The PDK used here is IHP SG13G2 with a modified .lib file: the timing, capacitance and power values were changed, while the .lef, .gds and wire RC files are unchanged. All results below are for the modified .lib, and differ from what the original PDK gives.

$ cat src/rtl/decode_issue_stage_if.sv
// -----------------------------------------------------------------------------
// decode_issue_stage_if
//   Bundles every non-clock signal of the decode/issue stage: the fetch
//   handshake, flush, register bank read port, downstream issue bus and the
//   writeback notification.
//   Modports:
//     slave  - the decode/issue stage itself
//     master - the environment around it (fetch, register bank, execute, wb)
// -----------------------------------------------------------------------------
interface decode_issue_stage_if;
  // Fetch side
  logic        inValid;
  logic        inReady;
  logic [31:0] inInstr;
  logic        flush;
  // Register bank read port
  logic [4:0]  regAddr_1;
  logic [4:0]  regAddr_2;
  logic [31:0] regReadData_1;
  logic [31:0] regReadData_2;
  // Downstream issue bus
  logic        outValid;
  logic        outReady;
  logic [5:0]  outOpcode;
  logic [5:0]  outFunct;
  logic [31:0] outOpA;
  logic [31:0] outOpB;
  logic [31:0] outImm;
  logic [4:0]  outDst;
  logic        outWrites;
  // Writeback notification
  logic        wbValid;
  logic [4:0]  wbAddr;

  modport slave (
    input  inValid, inInstr, flush,
    input  regReadData_1, regReadData_2,
    input  outReady,
    input  wbValid, wbAddr,
    output inReady,
    output regAddr_1, regAddr_2,
    output outValid, outOpcode, outFunct, outOpA, outOpB, outImm,
    output outDst, outWrites
  );

  modport master (
    output inValid, inInstr, flush,
    output regReadData_1, regReadData_2,
    output outReady,
    output wbValid, wbAddr,
    input  inReady,
    input  regAddr_1, regAddr_2,
    input  outValid, outOpcode, outFunct, outOpA, outOpB, outImm,
    input  outDst, outWrites
  );
endinterface

$ cat src/rtl/decode_issue_stage.sv
// -----------------------------------------------------------------------------
// decode_issue_stage
//   Holds one fetched instruction, drives the register bank read addresses
//   from it, decodes it and issues it downstream together with its operands.
//   A 32-entry busy scoreboard stalls issue on RAW and WAW hazards until the
//   pending destination is written back.
//   Ports:
//     clk - rising-edge clock
//     rst - asynchronous active-low reset (release expected synchronous)
//     bus - decode_issue_stage_if.slave: fetch handshake, flush, register
//           bank read port, issue bus, writeback notification
// -----------------------------------------------------------------------------
module decode_issue_stage (
  input  logic                  clk,
  input  logic                  rst,
  decode_issue_stage_if.slave   bus
);

  localparam logic [5:0] OP_RTYPE = 6'h00;
  localparam logic [5:0] OP_STORE = 6'h2B;
  localparam logic [5:0] OP_BEQ   = 6'h04;

  // How an opcode uses its register fields.
  typedef enum logic [1:0] {
    CLS_RTYPE,    // reads rs, rt; writes rd
    CLS_NOWRITE,  // reads rs, rt; writes nothing
    CLS_IMM       // reads rs; writes rt
  } instr_class_e;

  // Held instruction and scoreboard
  logic        r_h_valid;
  logic [31:0] r_h_instr;
  logic [31:0] r_busy;     // bit 0 is always 0 so r0 never stalls

  // Decode
  logic [5:0]   w_opcode;
  logic [4:0]   w_rs;
  logic [4:0]   w_rt;
  logic [4:0]   w_rd;
  instr_class_e w_class;
  logic         w_reads_rt;
  logic [4:0]   w_dst_raw;
  logic         w_writes;
  logic [4:0]   w_dst;

  // Control
  logic        w_hazard;
  logic        w_out_valid;
  logic        w_issue;
  logic        w_in_ready;
  logic        w_accept;
  logic [31:0] w_busy_clr;
  logic [31:0] w_busy_set;
  logic [31:0] w_busy_next;

  assign w_opcode = r_h_instr[31:26];
  assign w_rs     = r_h_instr[25:21];
  assign w_rt     = r_h_instr[20:16];
  assign w_rd     = r_h_instr[15:11];

  // NOTE: every signal written here gets a default first, so no path through
  // the case leaves it unassigned and no latch is inferred.
  always_comb begin
    w_class   = CLS_IMM;
    w_dst_raw = w_rt;
    case (w_opcode)
      OP_RTYPE: begin
        w_class   = CLS_RTYPE;
        w_dst_raw = w_rd;
      end
      OP_STORE, OP_BEQ: begin
        w_class   = CLS_NOWRITE;
        w_dst_raw = 5'd0;
      end
      default: ;
    endcase
  end

  assign w_reads_rt = (w_class != CLS_IMM);
  // A write to r0 is architecturally a no-op, so it is not a write at all.
  assign w_writes   = (w_class != CLS_NOWRITE) && (w_dst_raw != 5'd0);
  assign w_dst      = w_writes ? w_dst_raw : 5'd0;

  // An I-type's rt is a destination, not a source: only its WAW term applies.
  assign w_hazard = r_busy[w_rs]
                  | (w_reads_rt & r_busy[w_rt])
                  | (w_writes   & r_busy[w_dst]);

  assign w_out_valid = r_h_valid & ~w_hazard & ~bus.flush;
  assign w_issue     = w_out_valid & bus.outReady;
  // Flush empties the stage, so it can always take a new word (then dropped).
  assign w_in_ready  = ~r_h_valid | w_issue | bus.flush;
  assign w_accept    = bus.inValid & w_in_ready;

  // Clear is applied before set so an issue to the register being written
  // back in the same cycle leaves it busy.
  assign w_busy_clr  = bus.wbValid ? (32'd1 << bus.wbAddr) : 32'd0;
  assign w_busy_set  = (w_issue & w_writes) ? (32'd1 << w_dst) : 32'd0;
  assign w_busy_next = (r_busy & ~w_busy_clr) | w_busy_set;

  // NOTE: state registers use non-blocking assignments so every flop samples
  // the pre-edge values regardless of statement order.
  always_ff @(posedge clk or negedge rst) begin
    if (!rst) begin
      r_h_valid <= 1'b0;
      r_h_instr <= 32'd0;
      // NOTE: the scoreboard is reset as a whole; stale busy bits would
      // otherwise stall the first instructions after reset forever.
      r_busy    <= 32'd0;
    end else begin
      r_busy <= {w_busy_next[31:1], 1'b0};
      if (bus.flush) begin
        r_h_valid <= 1'b0;
      end else if (w_accept) begin
        r_h_valid <= 1'b1;
        r_h_instr <= bus.inInstr;
      end else if (w_issue) begin
        r_h_valid <= 1'b0;
      end
    end
  end

  assign bus.inReady   = w_in_ready;
  assign bus.regAddr_1 = w_rs;
  assign bus.regAddr_2 = w_rt;
  assign bus.outValid  = w_out_valid;
  assign bus.outOpcode = w_opcode;
  assign bus.outFunct  = r_h_instr[5:0];
  assign bus.outOpA    = bus.regReadData_1;
  assign bus.outOpB    = bus.regReadData_2;
  assign bus.outImm    = {{16{r_h_instr[15]}}, r_h_instr[15:0]};
  assign bus.outDst    = w_dst;
  assign bus.outWrites = w_writes;

endmodule

$ cat src/flat_wrapper.sv
// flat-port wrapper written by rule: the top's interface ports become plain ports
module decode_issue_stage_flat 
  (clk, rst, bus_inValid, bus_inInstr, bus_flush, bus_regReadData_1, bus_regReadData_2, bus_outReady, bus_wbValid, bus_wbAddr, bus_inReady, bus_regAddr_1, bus_regAddr_2, bus_outValid, bus_outOpcode, bus_outFunct, bus_outOpA, bus_outOpB, bus_outImm, bus_outDst, bus_outWrites);
  decode_issue_stage_if bus_i ();
  input  logic clk;
  input  logic rst;
  input wire logic [$bits(bus_i.inValid)-1:0] bus_inValid;
  input wire logic [$bits(bus_i.inInstr)-1:0] bus_inInstr;
  input wire logic [$bits(bus_i.flush)-1:0] bus_flush;
  input wire logic [$bits(bus_i.regReadData_1)-1:0] bus_regReadData_1;
  input wire logic [$bits(bus_i.regReadData_2)-1:0] bus_regReadData_2;
  input wire logic [$bits(bus_i.outReady)-1:0] bus_outReady;
  input wire logic [$bits(bus_i.wbValid)-1:0] bus_wbValid;
  input wire logic [$bits(bus_i.wbAddr)-1:0] bus_wbAddr;
  output wire logic [$bits(bus_i.inReady)-1:0] bus_inReady;
  output wire logic [$bits(bus_i.regAddr_1)-1:0] bus_regAddr_1;
  output wire logic [$bits(bus_i.regAddr_2)-1:0] bus_regAddr_2;
  output wire logic [$bits(bus_i.outValid)-1:0] bus_outValid;
  output wire logic [$bits(bus_i.outOpcode)-1:0] bus_outOpcode;
  output wire logic [$bits(bus_i.outFunct)-1:0] bus_outFunct;
  output wire logic [$bits(bus_i.outOpA)-1:0] bus_outOpA;
  output wire logic [$bits(bus_i.outOpB)-1:0] bus_outOpB;
  output wire logic [$bits(bus_i.outImm)-1:0] bus_outImm;
  output wire logic [$bits(bus_i.outDst)-1:0] bus_outDst;
  output wire logic [$bits(bus_i.outWrites)-1:0] bus_outWrites;
  assign bus_i.inValid = bus_inValid;
  assign bus_i.inInstr = bus_inInstr;
  assign bus_i.flush = bus_flush;
  assign bus_i.regReadData_1 = bus_regReadData_1;
  assign bus_i.regReadData_2 = bus_regReadData_2;
  assign bus_i.outReady = bus_outReady;
  assign bus_i.wbValid = bus_wbValid;
  assign bus_i.wbAddr = bus_wbAddr;
  assign bus_inReady = bus_i.inReady;
  assign bus_regAddr_1 = bus_i.regAddr_1;
  assign bus_regAddr_2 = bus_i.regAddr_2;
  assign bus_outValid = bus_i.outValid;
  assign bus_outOpcode = bus_i.outOpcode;
  assign bus_outFunct = bus_i.outFunct;
  assign bus_outOpA = bus_i.outOpA;
  assign bus_outOpB = bus_i.outOpB;
  assign bus_outImm = bus_i.outImm;
  assign bus_outDst = bus_i.outDst;
  assign bus_outWrites = bus_i.outWrites;
  decode_issue_stage u_core (.clk(clk), .rst(rst), .bus(bus_i));
endmodule
$ cat config.mk
export PLATFORM = ihp-sg13g2
export DESIGN_NAME = decode_issue_stage_flat
export DESIGN_NICKNAME = d
export VERILOG_FILES = /design/src/rtl/decode_issue_stage_if.sv /design/src/rtl/decode_issue_stage.sv /design/src/flat_wrapper.sv
export SDC_FILE = /design/constraint.sdc
export NUM_CORES = 1
export LEC_CHECK = 0
export BUFFER_PORTS_ARGS = -buffer_cell sg13g2_buf_2
export CAP_MARGIN = 20
export CORE_AREA = 20 20 167 170
export DETAILED_ROUTE_END_ITERATION = 10
export DIE_AREA = 0 0 187 190
export LIB_FILES = /design/modified/sg13g2_stdcell_typ_1p20V_25C.lib
export PLACE_DENSITY_LB_ADDON = 0.12
export RECOVER_POWER = 100
export SYNTH_ARGS = -nofsm -noshare
export SYNTH_HDL_FRONTEND = slang
export SYNTH_SLANG_ARGS = --single-unit
$ cat constraint.sdc
create_clock -name clk -period 2.17 [get_ports clk]
set_input_delay 0.434 -clock clk [delete_from_list [all_inputs] [get_ports clk]]
set_output_delay 0.434 -clock clk [all_outputs]
set_load 0.05 [all_outputs]
$ cat ihp-sg13g2_excerpts/config.mk
# From ihp-sg13g2/config.mk (excerpt)
# The design's config.mk overrides what is set with ?=.
export DONT_USE_CELLS += \
sg13g2_lgcp_1 \
sg13g2_sighold \
sg13g2_slgcp_1 \
sg13g2_dfrbp_2
export MIN_ROUTING_LAYER    ?= Metal2
export MAX_ROUTING_LAYER    ?= Metal5
$ cat ihp-sg13g2_excerpts/tech.lef
# From ihp-sg13g2/lef/sg13g2_tech.lef (excerpt)
LAYER Metal2
  TYPE ROUTING ;
  DIRECTION VERTICAL ;
  PITCH 0.48 ;
  WIDTH 0.20 ;
END Metal2
LAYER Metal3
  TYPE ROUTING ;
  DIRECTION HORIZONTAL ;
  PITCH 0.42 ;
  WIDTH 0.20 ;
END Metal3
LAYER Metal4
  TYPE ROUTING ;
  DIRECTION VERTICAL ;
  PITCH 0.48 ;
  WIDTH 0.20 ;
END Metal4
LAYER Metal5
  TYPE ROUTING ;
  DIRECTION HORIZONTAL ;
  PITCH 0.42 ;
  WIDTH 0.20 ;
END Metal5
# From ihp-sg13g2/lef/sg13g2_stdcell.lef (excerpt)
SITE CoreSite
  CLASS CORE ;
  SIZE 0.48 BY 3.78 ;
END CoreSite
$ cat ihp-sg13g2_excerpts/setRC.tcl
# From ihp-sg13g2/setRC.tcl (excerpt)
# kohm/um and pF/um, for estimates until the routed wires are extracted.
set_layer_rc -layer Metal2 -resistance 2.53519E-03 -capacitance 1.69121E-04
set_layer_rc -layer Metal3 -resistance 1.54329E-03 -capacitance 1.82832E-04
set_layer_rc -layer Metal4 -resistance 6.31424E-04 -capacitance 1.66454E-04
set_layer_rc -layer Metal5 -resistance 6.84051E-04 -capacitance 8.57431E-05
set_wire_rc -signal -resistance 2.07259E-03 -capacitance 1.73072E-04
set_wire_rc -clock -resistance 2.48603E-03 -capacitance 1.44812E-04
$ cat ihp-sg13g2_excerpts/modified/cells.lib
/* modified .lib (not the original values) */
/* An excerpt, not the whole library; the values are the modified ones that the flow read. Cells:
   for some kinds of gate, the type with the most total area after synthesis. Some cells of the
   worst setup path after synthesis are included. Some of that path's arcs have their delay table,
   with only the index points near the path's slews and loads. Where several tables fit an arc's
   edges, the slowest sets its delay; tables that set no delay on this path are left out. Further
   tables are examples, with their first few index points only. Other cells, attributes and tables
   are omitted. */
/* /design/modified/sg13g2_stdcell_typ_1p20V_25C.lib (modified) */
library (sg13g2_stdcell_typ_1p20V_25C) {
  delay_model : table_lookup;
  capacitive_load_unit (1,pf);
  leakage_power_unit : "1pW";
  time_unit : "1ns";
  voltage_unit : "1V";
  nom_voltage : 1.2;
  power_lut_template (POWER_7x7ds1) {
    variable_1 : input_transition_time;
    variable_2 : total_output_net_capacitance;
  }
  lu_table_template (TIMING_DELAY_7x7ds1) {
    variable_1 : input_net_transition;
    variable_2 : total_output_net_capacitance;
  }
  power_lut_template (passive_POWER_7x1ds1) {
    variable_1 : input_transition_time;
  }
  cell (sg13g2_a221oi_1) {
    area : 14.5152;
    cell_leakage_power : 239.941;
    pin (Y) {
      direction : "output";
      function : "!((A1*A2)+(B1*B2)+C1)";
    }
    pin (A1) {
      direction : "input";
      capacitance : 0.00281822;
      rise_capacitance : 0.00279419;
      fall_capacitance : 0.00284226;
    }
    pin (A2) {
      direction : "input";
      capacitance : 0.00285235;
      rise_capacitance : 0.00289822;
      fall_capacitance : 0.00280648;
    }
    pin (B1) {
      direction : "input";
      capacitance : 0.0027783;
      rise_capacitance : 0.0027704;
      fall_capacitance : 0.00278621;
    }
    pin (B2) {
      direction : "input";
      capacitance : 0.00286956;
      rise_capacitance : 0.00293099;
      fall_capacitance : 0.00280814;
    }
    pin (C1) {
      direction : "input";
      capacitance : 0.0027131;
      rise_capacitance : 0.0027867;
      fall_capacitance : 0.00263951;
    }
  }
  cell (sg13g2_a22oi_1) {
    area : 10.8486;
    pin (Y) {
      direction : "output";
      function : "!((A1*A2)+(B1*B2))";
      timing () {
        related_pin : "B2";
        timing_sense : negative_unate;
        timing_type : combinational;
        when : "(A1 * !A2)";
        cell_fall (TIMING_DELAY_7x7ds1) {
          index_1 ("0.0966, 0.174, 0.3294, 0.6408");
          index_2 ("0.001, 0.0234");
          values ( \
            "0.0532668, 0.151673", \
            "0.0660191, 0.183809", \
            "0.0832878, 0.234117", \
            "0.107423, 0.308758" \
          );
        }
      }
    }
    pin (A1) {
      direction : "input";
      capacitance : 0.00294843;
      rise_capacitance : 0.00292654;
      fall_capacitance : 0.00297032;
    }
    pin (A2) {
      direction : "input";
      capacitance : 0.00294091;
      rise_capacitance : 0.00298971;
      fall_capacitance : 0.00289211;
    }
    pin (B1) {
      direction : "input";
      capacitance : 0.00288598;
      rise_capacitance : 0.0030163;
      fall_capacitance : 0.00275567;
    }
    pin (B2) {
      direction : "input";
      capacitance : 0.00286462;
      rise_capacitance : 0.00292485;
      fall_capacitance : 0.0028044;
    }
  }
  cell (sg13g2_and2_1) {
    area : 9.072;
    cell_leakage_power : 260.083;
    pin (X) {
      direction : "output";
      function : "(A*B)";
      timing () {
        related_pin : "A";
        timing_sense : positive_unate;
        timing_type : combinational;
        cell_rise (TIMING_DELAY_7x7ds1) {
          index_1 ("0.0186, 0.0966");
          index_2 ("0.001, 0.0234");
          values ( \
            "0.0556899, 0.113469", \
            "0.0827292, 0.141326" \
          );
        }
      }
    }
    pin (A) {
      direction : "input";
      capacitance : 0.00190692;
      rise_capacitance : 0.00190828;
      fall_capacitance : 0.00190556;
    }
    pin (B) {
      direction : "input";
      capacitance : 0.00190209;
      rise_capacitance : 0.00194212;
      fall_capacitance : 0.00186206;
    }
  }
  cell (sg13g2_buf_1) {
    area : 7.2576;
    cell_leakage_power : 232.769;
    pin (X) {
      direction : "output";
      function : "A";
      internal_power () {
        related_pin : "A";
        rise_power (POWER_7x7ds1) {
          index_1 ("0.0186, 0.0966, 0.174");
          index_2 ("0.001, 0.0234");
          values ( \
            "0.00897164, 0.00961534", \
            "0.00854559, 0.0090732", \
            "0.00860523, 0.00899228" \
          );
        }
      }
    }
    pin (A) {
      direction : "input";
      capacitance : 0.00192388;
      rise_capacitance : 0.00194882;
      fall_capacitance : 0.00189894;
    }
  }
  cell (sg13g2_buf_2) {
    area : 9.072;
    pin (X) {
      direction : "output";
      function : "A";
      timing () {
        related_pin : "A";
        timing_sense : positive_unate;
        timing_type : combinational;
        cell_fall (TIMING_DELAY_7x7ds1) {
          index_1 ("0.0186, 0.0966");
          index_2 ("0.001, 0.0468, 0.078");
          values ( \
            "0.0506696, 0.101731, 0.130896", \
            "0.0807828, 0.132924, 0.162159" \
          );
        }
      }
    }
    pin (A) {
      direction : "input";
      capacitance : 0.00222637;
      rise_capacitance : 0.00226355;
      fall_capacitance : 0.00218919;
    }
  }
  cell (sg13g2_dfrbpq_1) {
    area : 48.9888;
    cell_leakage_power : 566.673;
    pin (Q) {
      direction : "output";
      function : "IQ";
      timing () {
        related_pin : "CLK";
        timing_sense : non_unate;
        timing_type : rising_edge;
        cell_fall (TIMING_DELAY_7x7ds1) {
          index_1 ("0.0186, 0.0966");
          index_2 ("0.0234, 0.039, 0.0648");
          values ( \
            "0.186115, 0.216921, 0.267765", \
            "0.219699, 0.250627, 0.301444" \
          );
        }
      }
    }
    pin (CLK) {
      direction : "input";
      capacitance : 0.0025758;
      rise_capacitance : 0.0027615;
      fall_capacitance : 0.00235916;
      internal_power () {
        rise_power (passive_POWER_7x1ds1) {
          index_1 ("0.0186, 0.0966");
          values ( \
            "0.0118201, 0.0114067" \
          );
        }
      }
    }
    pin (D) {
      direction : "input";
      capacitance : 0.00132025;
      rise_capacitance : 0.00131086;
      fall_capacitance : 0.00132964;
    }
    pin (RESET_B) {
      direction : "input";
      capacitance : 0.00473059;
      rise_capacitance : 0.00473983;
      fall_capacitance : 0.00472289;
    }
    ff (IQ,IQN) {
      clear : "RESET_B'";
      clocked_on : "CLK";
      next_state : "D";
    }
  }
  cell (sg13g2_inv_1) {
    area : 5.4432;
    cell_leakage_power : 66.1534;
    pin (Y) {
      direction : "output";
      function : "!(A)";
      timing () {
        related_pin : "A";
        timing_sense : negative_unate;
        timing_type : combinational;
        cell_rise (TIMING_DELAY_7x7ds1) {
          index_1 ("0.0186, 0.0966");
          index_2 ("0.039, 0.0648");
          values ( \
            "0.105072, 0.163602", \
            "0.14132, 0.20004" \
          );
        }
      }
    }
    pin (A) {
      direction : "input";
      capacitance : 0.0029248;
      rise_capacitance : 0.00297758;
      fall_capacitance : 0.00287202;
    }
  }
  cell (sg13g2_mux4_1) {
    area : 38.1024;
    cell_leakage_power : 971.798;
    pin (X) {
      direction : "output";
      function : "(A0*(!S0*!S1))+(A1*(S0*!S1))+(A2*(!S0*S1))+(A3*(S0*S1))";
      timing () {
        related_pin : "A0";
        timing_sense : positive_unate;
        timing_type : combinational;
        cell_rise (TIMING_DELAY_7x7ds1) {
          index_1 ("0.0186, 0.0966, 0.174");
          index_2 ("0.001, 0.0234");
          values ( \
            "0.0962451, 0.152023", \
            "0.119312, 0.175184", \
            "0.138602, 0.195138" \
          );
        }
      }
      internal_power () {
        related_pin : "S1";
        rise_power (POWER_7x7ds1) {
          index_1 ("0.0186, 0.0966");
          index_2 ("0.001, 0.0234");
          values ( \
            "0.0136831, 0.0142336", \
            "0.014223, 0.0148898" \
          );
        }
      }
    }
    pin (A0) {
      direction : "input";
      capacitance : 0.00225374;
      rise_capacitance : 0.00228896;
      fall_capacitance : 0.00221853;
    }
    pin (A1) {
      direction : "input";
      capacitance : 0.00223539;
      rise_capacitance : 0.00226845;
      fall_capacitance : 0.00220234;
    }
    pin (A2) {
      direction : "input";
      capacitance : 0.00225265;
      rise_capacitance : 0.00228647;
      fall_capacitance : 0.00221883;
    }
    pin (A3) {
      direction : "input";
      capacitance : 0.00230268;
      rise_capacitance : 0.00233555;
      fall_capacitance : 0.0022698;
    }
    pin (S0) {
      direction : "input";
      capacitance : 0.00668151;
      rise_capacitance : 0.00796283;
      fall_capacitance : 0.00540019;
    }
    pin (S1) {
      direction : "input";
      capacitance : 0.00406462;
      rise_capacitance : 0.00410937;
      fall_capacitance : 0.00401987;
    }
  }
  cell (sg13g2_nand2_1) {
    area : 7.2576;
    cell_leakage_power : 146.242;
    pin (Y) {
      direction : "output";
      function : "!(A*B)";
    }
    pin (A) {
      direction : "input";
      capacitance : 0.00320338;
      rise_capacitance : 0.00324968;
      fall_capacitance : 0.00315708;
    }
    pin (B) {
      direction : "input";
      capacitance : 0.00330571;
      rise_capacitance : 0.00343659;
      fall_capacitance : 0.00317482;
    }
  }
  cell (sg13g2_nand2b_1) {
    area : 9.072;
    pin (Y) {
      direction : "output";
      function : "!(!A_N*B)";
      timing () {
        related_pin : "B";
        timing_sense : negative_unate;
        timing_type : combinational;
        cell_fall (TIMING_DELAY_7x7ds1) {
          index_1 ("0.0186, 0.0966, 0.174");
          index_2 ("0.039, 0.0648");
          values ( \
            "0.147346, 0.22654", \
            "0.174635, 0.254156", \
            "0.200209, 0.280845" \
          );
        }
      }
    }
    pin (A_N) {
      direction : "input";
      capacitance : 0.00248882;
      rise_capacitance : 0.00252203;
      fall_capacitance : 0.00245561;
    }
    pin (B) {
      direction : "input";
      capacitance : 0.00335816;
      rise_capacitance : 0.00348952;
      fall_capacitance : 0.00322681;
    }
  }
  cell (sg13g2_nor2b_1) {
    area : 9.072;
    cell_leakage_power : 135.468;
    pin (Y) {
      direction : "output";
      function : "!(A+!B_N)";
    }
    pin (A) {
      direction : "input";
      capacitance : 0.00318659;
      rise_capacitance : 0.00326714;
      fall_capacitance : 0.00310604;
    }
    pin (B_N) {
      direction : "input";
      capacitance : 0.00246986;
      rise_capacitance : 0.00250278;
      fall_capacitance : 0.00243696;
    }
  }
  cell (sg13g2_nor4_2) {
    area : 21.7728;
    pin (Y) {
      direction : "output";
      function : "!(A+B+C+D)";
      timing () {
        related_pin : "A";
        timing_sense : negative_unate;
        timing_type : combinational;
        cell_rise (TIMING_DELAY_7x7ds1) {
          index_1 ("0.174, 0.3294");
          index_2 ("0.001, 0.0468, 0.078");
          values ( \
            "0.087389, 0.246043, 0.351636", \
            "0.100284, 0.265605, 0.371544" \
          );
        }
      }
    }
    pin (A) {
      direction : "input";
      capacitance : 0.00627718;
      rise_capacitance : 0.00620466;
      fall_capacitance : 0.00634969;
    }
    pin (B) {
      direction : "input";
      capacitance : 0.0062317;
      rise_capacitance : 0.00621279;
      fall_capacitance : 0.00625061;
    }
    pin (C) {
      direction : "input";
      capacitance : 0.00618255;
      rise_capacitance : 0.00621316;
      fall_capacitance : 0.00615193;
    }
    pin (D) {
      direction : "input";
      capacitance : 0.00603203;
      rise_capacitance : 0.00623336;
      fall_capacitance : 0.00583069;
    }
  }
  cell (sg13g2_o21ai_1) {
    area : 9.072;
    cell_leakage_power : 179.829;
    pin (Y) {
      direction : "output";
      function : "!((A1+A2)*B1)";
      timing () {
        related_pin : "A1";
        timing_sense : negative_unate;
        timing_type : combinational;
        cell_rise (TIMING_DELAY_7x7ds1) {
          index_1 ("0.0186, 0.0966, 0.174");
          index_2 ("0.001, 0.0234, 0.039");
          values ( \
            "0.0735256, 0.24599, 0.364082", \
            "0.104883, 0.281635, 0.400039", \
            "0.125272, 0.312142, 0.430979" \
          );
        }
      }
    }
    pin (A1) {
      direction : "input";
      capacitance : 0.00269724;
      rise_capacitance : 0.00277134;
      fall_capacitance : 0.00262314;
    }
    pin (A2) {
      direction : "input";
      capacitance : 0.00267248;
      rise_capacitance : 0.00282203;
      fall_capacitance : 0.00252293;
    }
    pin (B1) {
      direction : "input";
      capacitance : 0.0025677;
      rise_capacitance : 0.0026397;
      fall_capacitance : 0.00249571;
    }
  }
  cell (sg13g2_or2_1) {
    area : 9.072;
    cell_leakage_power : 241.28;
    pin (X) {
      direction : "output";
      function : "(A+B)";
      timing () {
        related_pin : "A";
        timing_sense : positive_unate;
        timing_type : combinational;
        cell_rise (TIMING_DELAY_7x7ds1) {
          index_1 ("0.0186, 0.0966");
          index_2 ("0.001, 0.0234, 0.039");
          values ( \
            "0.037202, 0.0807451, 0.109411", \
            "0.0617301, 0.105618, 0.134319" \
          );
        }
      }
    }
    pin (A) {
      direction : "input";
      capacitance : 0.00227125;
      rise_capacitance : 0.00226256;
      fall_capacitance : 0.00227993;
    }
    pin (B) {
      direction : "input";
      capacitance : 0.00211335;
      rise_capacitance : 0.00216104;
      fall_capacitance : 0.00206565;
    }
  }
}
(results with the modified .lib)
[Word-level counts from Yosys, hierarchy flattened]
Index checks and enable logic that the tools add are counted.
Widths: inputs -> output; s select.
Storage, ports and cells
  input port bits: 107
  register bits: 64
  logic and storage cells: 49
  output and inout bits: 126
Cells by class
  reductions and logical operators: 6
  shift operators: 2
  muxes and demuxes: 14
  $lt $le $gt $ge: 3
  equality and inequality tests: 4
  bitwise logic cells: 17
Operators by type and width (number)
  $mux 32: 2
  $shl 1x5->32 const A: 2
  $and 32x32->32: 1
  $not 32->32: 1
  $or 32x32->32: 1
  $lt 5x6->1 const B: 3
  $bmux 1 s5: 3
  $pmux 5 s2: 1
  $and 1x1->1: 7
  $eq 6x3->1 const B: 1
  $eq 6x6->1 const B: 1
  $logic_not 6->1: 1
  $mux 1: 6
  $mux 5: 1
  $reduce_bool 5->1: 1
  $or 1x1->1: 4
  $pmux 2 s2: 1
  $not 1->1: 3
  $reduce_bool 3->1: 1
  $ne 2x1->1 const B: 1
  $ne 2x2->1 const B: 1
  $reduce_and 2->1: 1
  $reduce_or 2->1: 1
  $logic_and 1x1->1: 1

[Depth between registers and ports, before layout]
  word-level depth: 19
  gate-level depth with buffers: 15
  mapped depth without buffers: 11

[Least setup slack after synthesis]
OpenSTA, ideal clock, no wires.
  kind: register -> output
  start: register u_core.r_h_instr[29]
  end: output port bus_inReady
  buffers on the path: 3
  arrival: 1.491 ns
  required time: 1.736 ns
  stages on the path, launching flop included: 13
  slack: 0.245 ns
  cell sequence: dfrbpq_1 nor4_2 and2_1 buf_8 a221oi_1 buf_2 inv_1 a22oi_1 a22oi_1 a22oi_1 o21ai_1 buf_4 nand2b_1
On the way
  word-level cells in the longest chain between the ends: 16
  elaborated cells between the ends (all ways): 23
  those cells by class: eq/ne (4); mux (5); bitwise (10); reduce/logical (4)
RTL lines
  from (decl): line decode_issue_stage.sv:32  | logic [31:0] r_h_instr;
  from (signal assigned): line decode_issue_stage.sv:116  | r_h_instr <= bus.inInstr;
  $eq 6x6->1 or $eq 6x3->1 (tied branches): line decode_issue_stage.sv:66  | case (w_opcode)
  $reduce_or 2->1: line decode_issue_stage.sv:66
  $pmux 5 s2 or $pmux 2 s2 (tied branches): line decode_issue_stage.sv:66
  $reduce_bool 5->1 or $ne 2x1->1 (tied branches): line decode_issue_stage.sv:81  | assign w_writes = (w_class != CLS_NOWRITE) && (w_dst_raw != 5'd0);
  $logic_and 1x1->1: line decode_issue_stage.sv:81
  $mux 5 *: line decode_issue_stage.sv:82  | assign w_dst = w_writes ? w_dst_raw : 5'd0;
  named net bus_outDst[0]: line flat_wrapper.sv:24  | output wire logic [$bits(bus_i.outDst)-1:0] bus_outDst;
  $bmux 1 s5 *: line decode_issue_stage.sv:87  | | (w_writes & r_busy[w_dst]);
  $mux 1 (not written as such) *: line decode_issue_stage.sv:87
  $and 1x1->1 *: line decode_issue_stage.sv:87
  $or 1x1->1 *: line decode_issue_stage.sv:87
  $not 1->1 *: line decode_issue_stage.sv:89  | assign w_out_valid = r_h_valid & ~w_hazard & ~bus.flush;
  $and 1x1->1 * (2 in a row): line decode_issue_stage.sv:89
  $and 1x1->1 *: line decode_issue_stage.sv:90  | assign w_issue = w_out_valid & bus.outReady;
  $or 1x1->1 * (2 in a row): line decode_issue_stage.sv:92  | assign w_in_ready = ~r_h_valid | w_issue | bus.flush;
  to (decl): line flat_wrapper.sv:15  | output wire logic [$bits(bus_i.inReady)-1:0] bus_inReady;
Mark *: on every way through the listed nets, which the timed path passes. The rest lies on a longest branch. The select of a mux whose other input is x is not followed.

[Final worst setup path]
  start: register u_core.r_h_instr[27]
  end: output port bus_inReady
On the way
  word-level cells in the longest chain between the ends: 16
  elaborated cells between the ends (all ways): 23
  those cells by class: eq/ne (4); mux (5); bitwise (10); reduce/logical (4)
RTL lines (line)
  $eq 6x6->1 or $eq 6x3->1 (tied branches): decode_issue_stage.sv:66
  $reduce_or 2->1: decode_issue_stage.sv:66
  $pmux 5 s2 or $pmux 2 s2 (tied branches): decode_issue_stage.sv:66
  $reduce_bool 5->1 or $ne 2x1->1 (tied branches): decode_issue_stage.sv:81
  $logic_and 1x1->1: decode_issue_stage.sv:81
  $mux 5: decode_issue_stage.sv:82
  $bmux 1 s5: decode_issue_stage.sv:87
  $mux 1 (not written as such): decode_issue_stage.sv:87
  $and 1x1->1: decode_issue_stage.sv:87
  $or 1x1->1 *: decode_issue_stage.sv:87
  $not 1->1 *: decode_issue_stage.sv:89
  $and 1x1->1 * (2 in a row): decode_issue_stage.sv:89
  $and 1x1->1 *: decode_issue_stage.sv:90
  $or 1x1->1 * (2 in a row): decode_issue_stage.sv:92
Every way passes the cells marked *; elsewhere a longest branch is shown, timed or not. The select of a mux whose other input is x is not followed.

[Cells and area after synthesis, for the excerpt's cell types]
Instances and area
  dfrbpq_1: number 64, area 3135.3 sq um
  mux4_1: number 19, area 723.9 sq um
  buf_1: number 90, area 653.2 sq um
  o21ai_1: number 69, area 626.0 sq um
  nand2_1: number 22, area 159.7 sq um
  a221oi_1: number 10, area 145.2 sq um
  a22oi_1: number 12, area 130.2 sq um
  nand2b_1: number 11, area 99.8 sq um
  and2_1: number 9, area 81.6 sq um
  or2_1: number 7, area 63.5 sq um
  buf_2: number 6, area 54.4 sq um
  inv_1: number 9, area 49.0 sq um
  nor2b_1: number 5, area 45.4 sq um
  nor4_2: number 1, area 21.8 sq um
  other types (18): number 91, area 1426.1 sq um
  total: number 425, area 7415.0 sq um

[Slew, load and delay along the worst setup path after synthesis]
OpenSTA, ideal clock, no wires.
Start of the path
  kind: register -> output
  clock arrival at the launching flip-flop: 0.0000 ns
Arc by arc
  dfrbpq_1: pins CLK->Q, transitions rise->fall, input transition 0.0000 ns, output load 0.0641 pF, cell delay 0.2584 ns, arrival at the output 0.2584 ns
  nor4_2: pins A->Y, transitions fall->rise, input transition 0.1780 ns, output load 0.0104 pF, cell delay 0.1201 ns, arrival at the output 0.3785 ns
  and2_1: pins A->X, transitions rise->rise, input transition 0.0937 ns, output load 0.0074 pF, cell delay 0.0985 ns, arrival at the output 0.4770 ns
  buf_8: pins A->X, transitions rise->rise, input transition 0.0382 ns, output load 0.0238 pF, cell delay 0.0617 ns, arrival at the output 0.5387 ns
  a221oi_1: pins A2->Y, transitions rise->fall, input transition 0.0218 ns, output load 0.0022 pF, cell delay 0.0551 ns, arrival at the output 0.5938 ns
  buf_2: pins A->X, transitions fall->fall, input transition 0.0882 ns, output load 0.0255 pF, cell delay 0.1054 ns, arrival at the output 0.6992 ns
  inv_1: pins A->Y, transitions fall->rise, input transition 0.0437 ns, output load 0.0588 pF, cell delay 0.1617 ns, arrival at the output 0.8608 ns
  a22oi_1: pins B2->Y, transitions rise->fall, input transition 0.1997 ns, output load 0.0028 pF, cell delay 0.0788 ns, arrival at the output 0.9396 ns
  a22oi_1: pins B2->Y, transitions fall->rise, input transition 0.0701 ns, output load 0.0030 pF, cell delay 0.0707 ns, arrival at the output 1.0104 ns
  a22oi_1: pins A2->Y, transitions rise->fall, input transition 0.0633 ns, output load 0.0060 pF, cell delay 0.0780 ns, arrival at the output 1.0884 ns
  o21ai_1: pins A1->Y, transitions fall->rise, input transition 0.0652 ns, output load 0.0033 pF, cell delay 0.1101 ns, arrival at the output 1.1985 ns
  buf_4: pins A->X, transitions rise->rise, input transition 0.0818 ns, output load 0.0163 pF, cell delay 0.0974 ns, arrival at the output 1.2958 ns
  nand2b_1: pins B->Y, transitions rise->fall, input transition 0.0300 ns, output load 0.0532 pF, cell delay 0.1948 ns, arrival at the output 1.4906 ns
End of the path
  arrival: 1.4906 ns
  required time: 1.7360 ns
  slack: 0.2454 ns

(results with the modified .lib)
==> out/metrics.csv <==
metric;value;unit
p_int;0.00501;W
layout.nets;597;
drtIter0Drc;150;
viasPerCell;6.71;
status;complete, but fails checks;
slew_headroom;0.863;
grt_pass1_wl;26500;um
gp_congestion;0.498;
final_antenna_net_count;0;
antenna_found_initial;0;
switching_share;0.239;
drc;0;
pwr-share-seq;0.363;
final_cell_mix;91 x buf_2, 69 x o21ai_1, 65 x buf_1, 59 x dfrbpq_1, 39 x mux2_1;
period_share;0.957;
yosys_warnings;1;
n_tap_cell;0;
setup_viol;0;
first_pass_iters;4;
worstPathRequired;1.74;ns
combPwrFrac;0.318;
grt_pass1_vias;3482;
hold_viol_final;0;
grtUsageTotal;0.0677;
ys_seq_elements;64;
n_antenna_cell;0;
die_w;187;um
rsz0062_at_grt;yes;
violations;fanout limit;
die_h;190;um
ctsHoldBuffers;0;
worst_setup_path_end_kind;primary output;
dp_hpwl;14600;um
cts-root-buf;buf_8;
fp-row-count;38;
synth_seq_area_share;0.423;
syn_avg_cell_area;17.4;um^2
cellLeakagePower;1500;nW
cts_made_buffers;17;
clock-sinks;64;
htreeDepth;4;
slew_violations;0;
worstSkewPairLatency;0.22;ns
peakVddDrop;11.6;mV
worstPathMaxFanout;5;
final_common_cell;buf_2;
synth_nets;532;
setup_tns;0;ns
fin_crit;2.08;ns
hp-class;reg2reg;
ios;233;
core;21000;um^2
setup.worst_path.class;reg2out;
fmax;481;MHz
arrival;1.64;ns
netlist_instances;425;
wl_per_cell;37.2;um
num_vias;3275;
io_buffers;104;
grt_max_degree;17;
maxCapViolCount;0;
synth.cell_area;7420;um^2
drv_fanout;1;
critPathLaunchType;flop;
place_ws;0.0837;ns
powerDensity;775;nW/um^2
drive_gt1_frac;0.262;
area_growth_syn_to_layout;14.7;%
clock_power_share;0.318;
clock-skew-final;0.00564;ns
postRouteWirelength;18200;um
dieArea;35500;um^2
tritoncts;built;
clk_pin_slew_worst_paths;0.02;ns
worst_slack;0.0927;ns
tightestPinTransition;0.344;ns
yosysUniqueCellTypes;32;
initial_utilization;0.353;
grt_overflow;0;
clk_path_buf_depth;2;
p_switching;0.00157;W
## worst paths after layout
kind	startpoint	endpoint	slack [ns]	cells after the start
min in group asynchronous	rst	u_core.r_busy[27]	0.41	1
hold / removal	u_core.r_h_instr[9]	u_core.r_h_instr[9]	0.25	1
setup / recovery	u_core.r_h_instr[27]	bus_inReady	0.09	9
max in group asynchronous	rst	u_core.r_busy[13]	1.24	4
setup reg to reg	u_core.r_h_instr[27]	u_core.r_busy[30]	0.20	14
hold reg to reg	u_core.r_h_instr[9]	u_core.r_h_instr[9]	0.25	1
## routing by layer
metal | global-route usage | up-vias | wire length (um)
Metal1 | - | 1625 | -
Metal2 | 0.152 | 1559 | 8680
Metal3 | 0.117 | 89 | 8950
Metal4 | 0.00459 | 2 | 523
Metal5 | 0 | - | 12
## worst max-delay path, cell delays in order, from the launching register on
cell and delay [ns]:
dfrbpq_2 0.18, nand3b_1 0.09, or2_1 0.10, a221oi_1 0.31, inv_1 0.15, a221oi_1 0.12
a22oi_1 0.09, o21ai_1 0.19, nand2b_1 0.10, buf_8 0.09
## cell type report
cell class	count	area (um^2)
fill	1306	12500
multi-input combinational	238	3200
sequential	64	3140
timing repair buffer	159	1350
clock buffer	17	749
inverter	10	59.9
## repair_timing
action	in CTS	in global routing
gates resized for setup	0	14
setup endpoints to repair	1	14
pin swaps	3	10
setup buffers	5	15
## cell usage after synthesis
cell type	number	share of area
a21o_1	1	0.0017
a21oi_1	5	0.0061
a21oi_2	2	0.0039
a221oi_1	10	0.020
a22oi_1	12	0.018
and2_1	9	0.011
and3_1	1	0.0017
buf_1	90	0.088
buf_2	6	0.0073
buf_4	9	0.018
buf_8	8	0.025
dfrbpq_1	64	0.42
inv_1	9	0.0066
inv_4	1	0.0015
mux2_1	39	0.095
mux2_2	2	0.0054
mux4_1	19	0.098
nand2_1	22	0.022
nand2b_1	11	0.013
nand2b_2	1	0.0020
nand3_1	2	0.0024
nand3b_1	6	0.010
nand4_1	4	0.0059
nor2_1	6	0.0059
nor2b_1	5	0.0061
nor2b_2	1	0.0017
nor4_2	1	0.0029
o21ai_1	69	0.084
or2_1	7	0.0086
or2_2	1	0.0015
or3_2	1	0.0020
or4_1	1	0.0020
## kinds of logic after synthesis
group / share of synthesized area
simple gates: 0.0989
compound gates: 0.133
flops: 0.423
buf+inv: 0.147
mux: 0.198
## metrics by stage
step	utilization	hold slack, ns	instance area (um^2)	power, W	instances
2_1_floorplan	-	0.261	7420	0.00410	425
3_3_place_gp	0.361	0.250	7590	0.00446	451
3_5_place_dp	0.361	0.250	7590	0.00445	451
4_1_cts	0.398	0.257	8380	0.00659	473
5_1_grt	0.404	0.264	8500	0.00681	488
6_report	0.404	0.251	8500	0.00659	488
## registers in the layout, summed over array words and instances (netlist names)
register,flops
u_core.r_h_instr,32
u_core.r_busy,31
u_core.r_h_valid,1
## power groups by stage
stage | Clock, W | Combinational (W) | Sequential, W
6_report | 0.00210 | 0.00210 | 0.00239
5_1_grt | 0.00217 | 0.00221 | 0.00243
4_1_cts | 0.00212 | 0.00207 | 0.00239
3_5_place_dp | 0 | 0.00205 | 0.00240
3_3_place_gp | 0 | 0.00205 | 0.00240
2_1_floorplan | 0 | 0.00160 | 0.00251
Power figures use the tool's default switching activity.
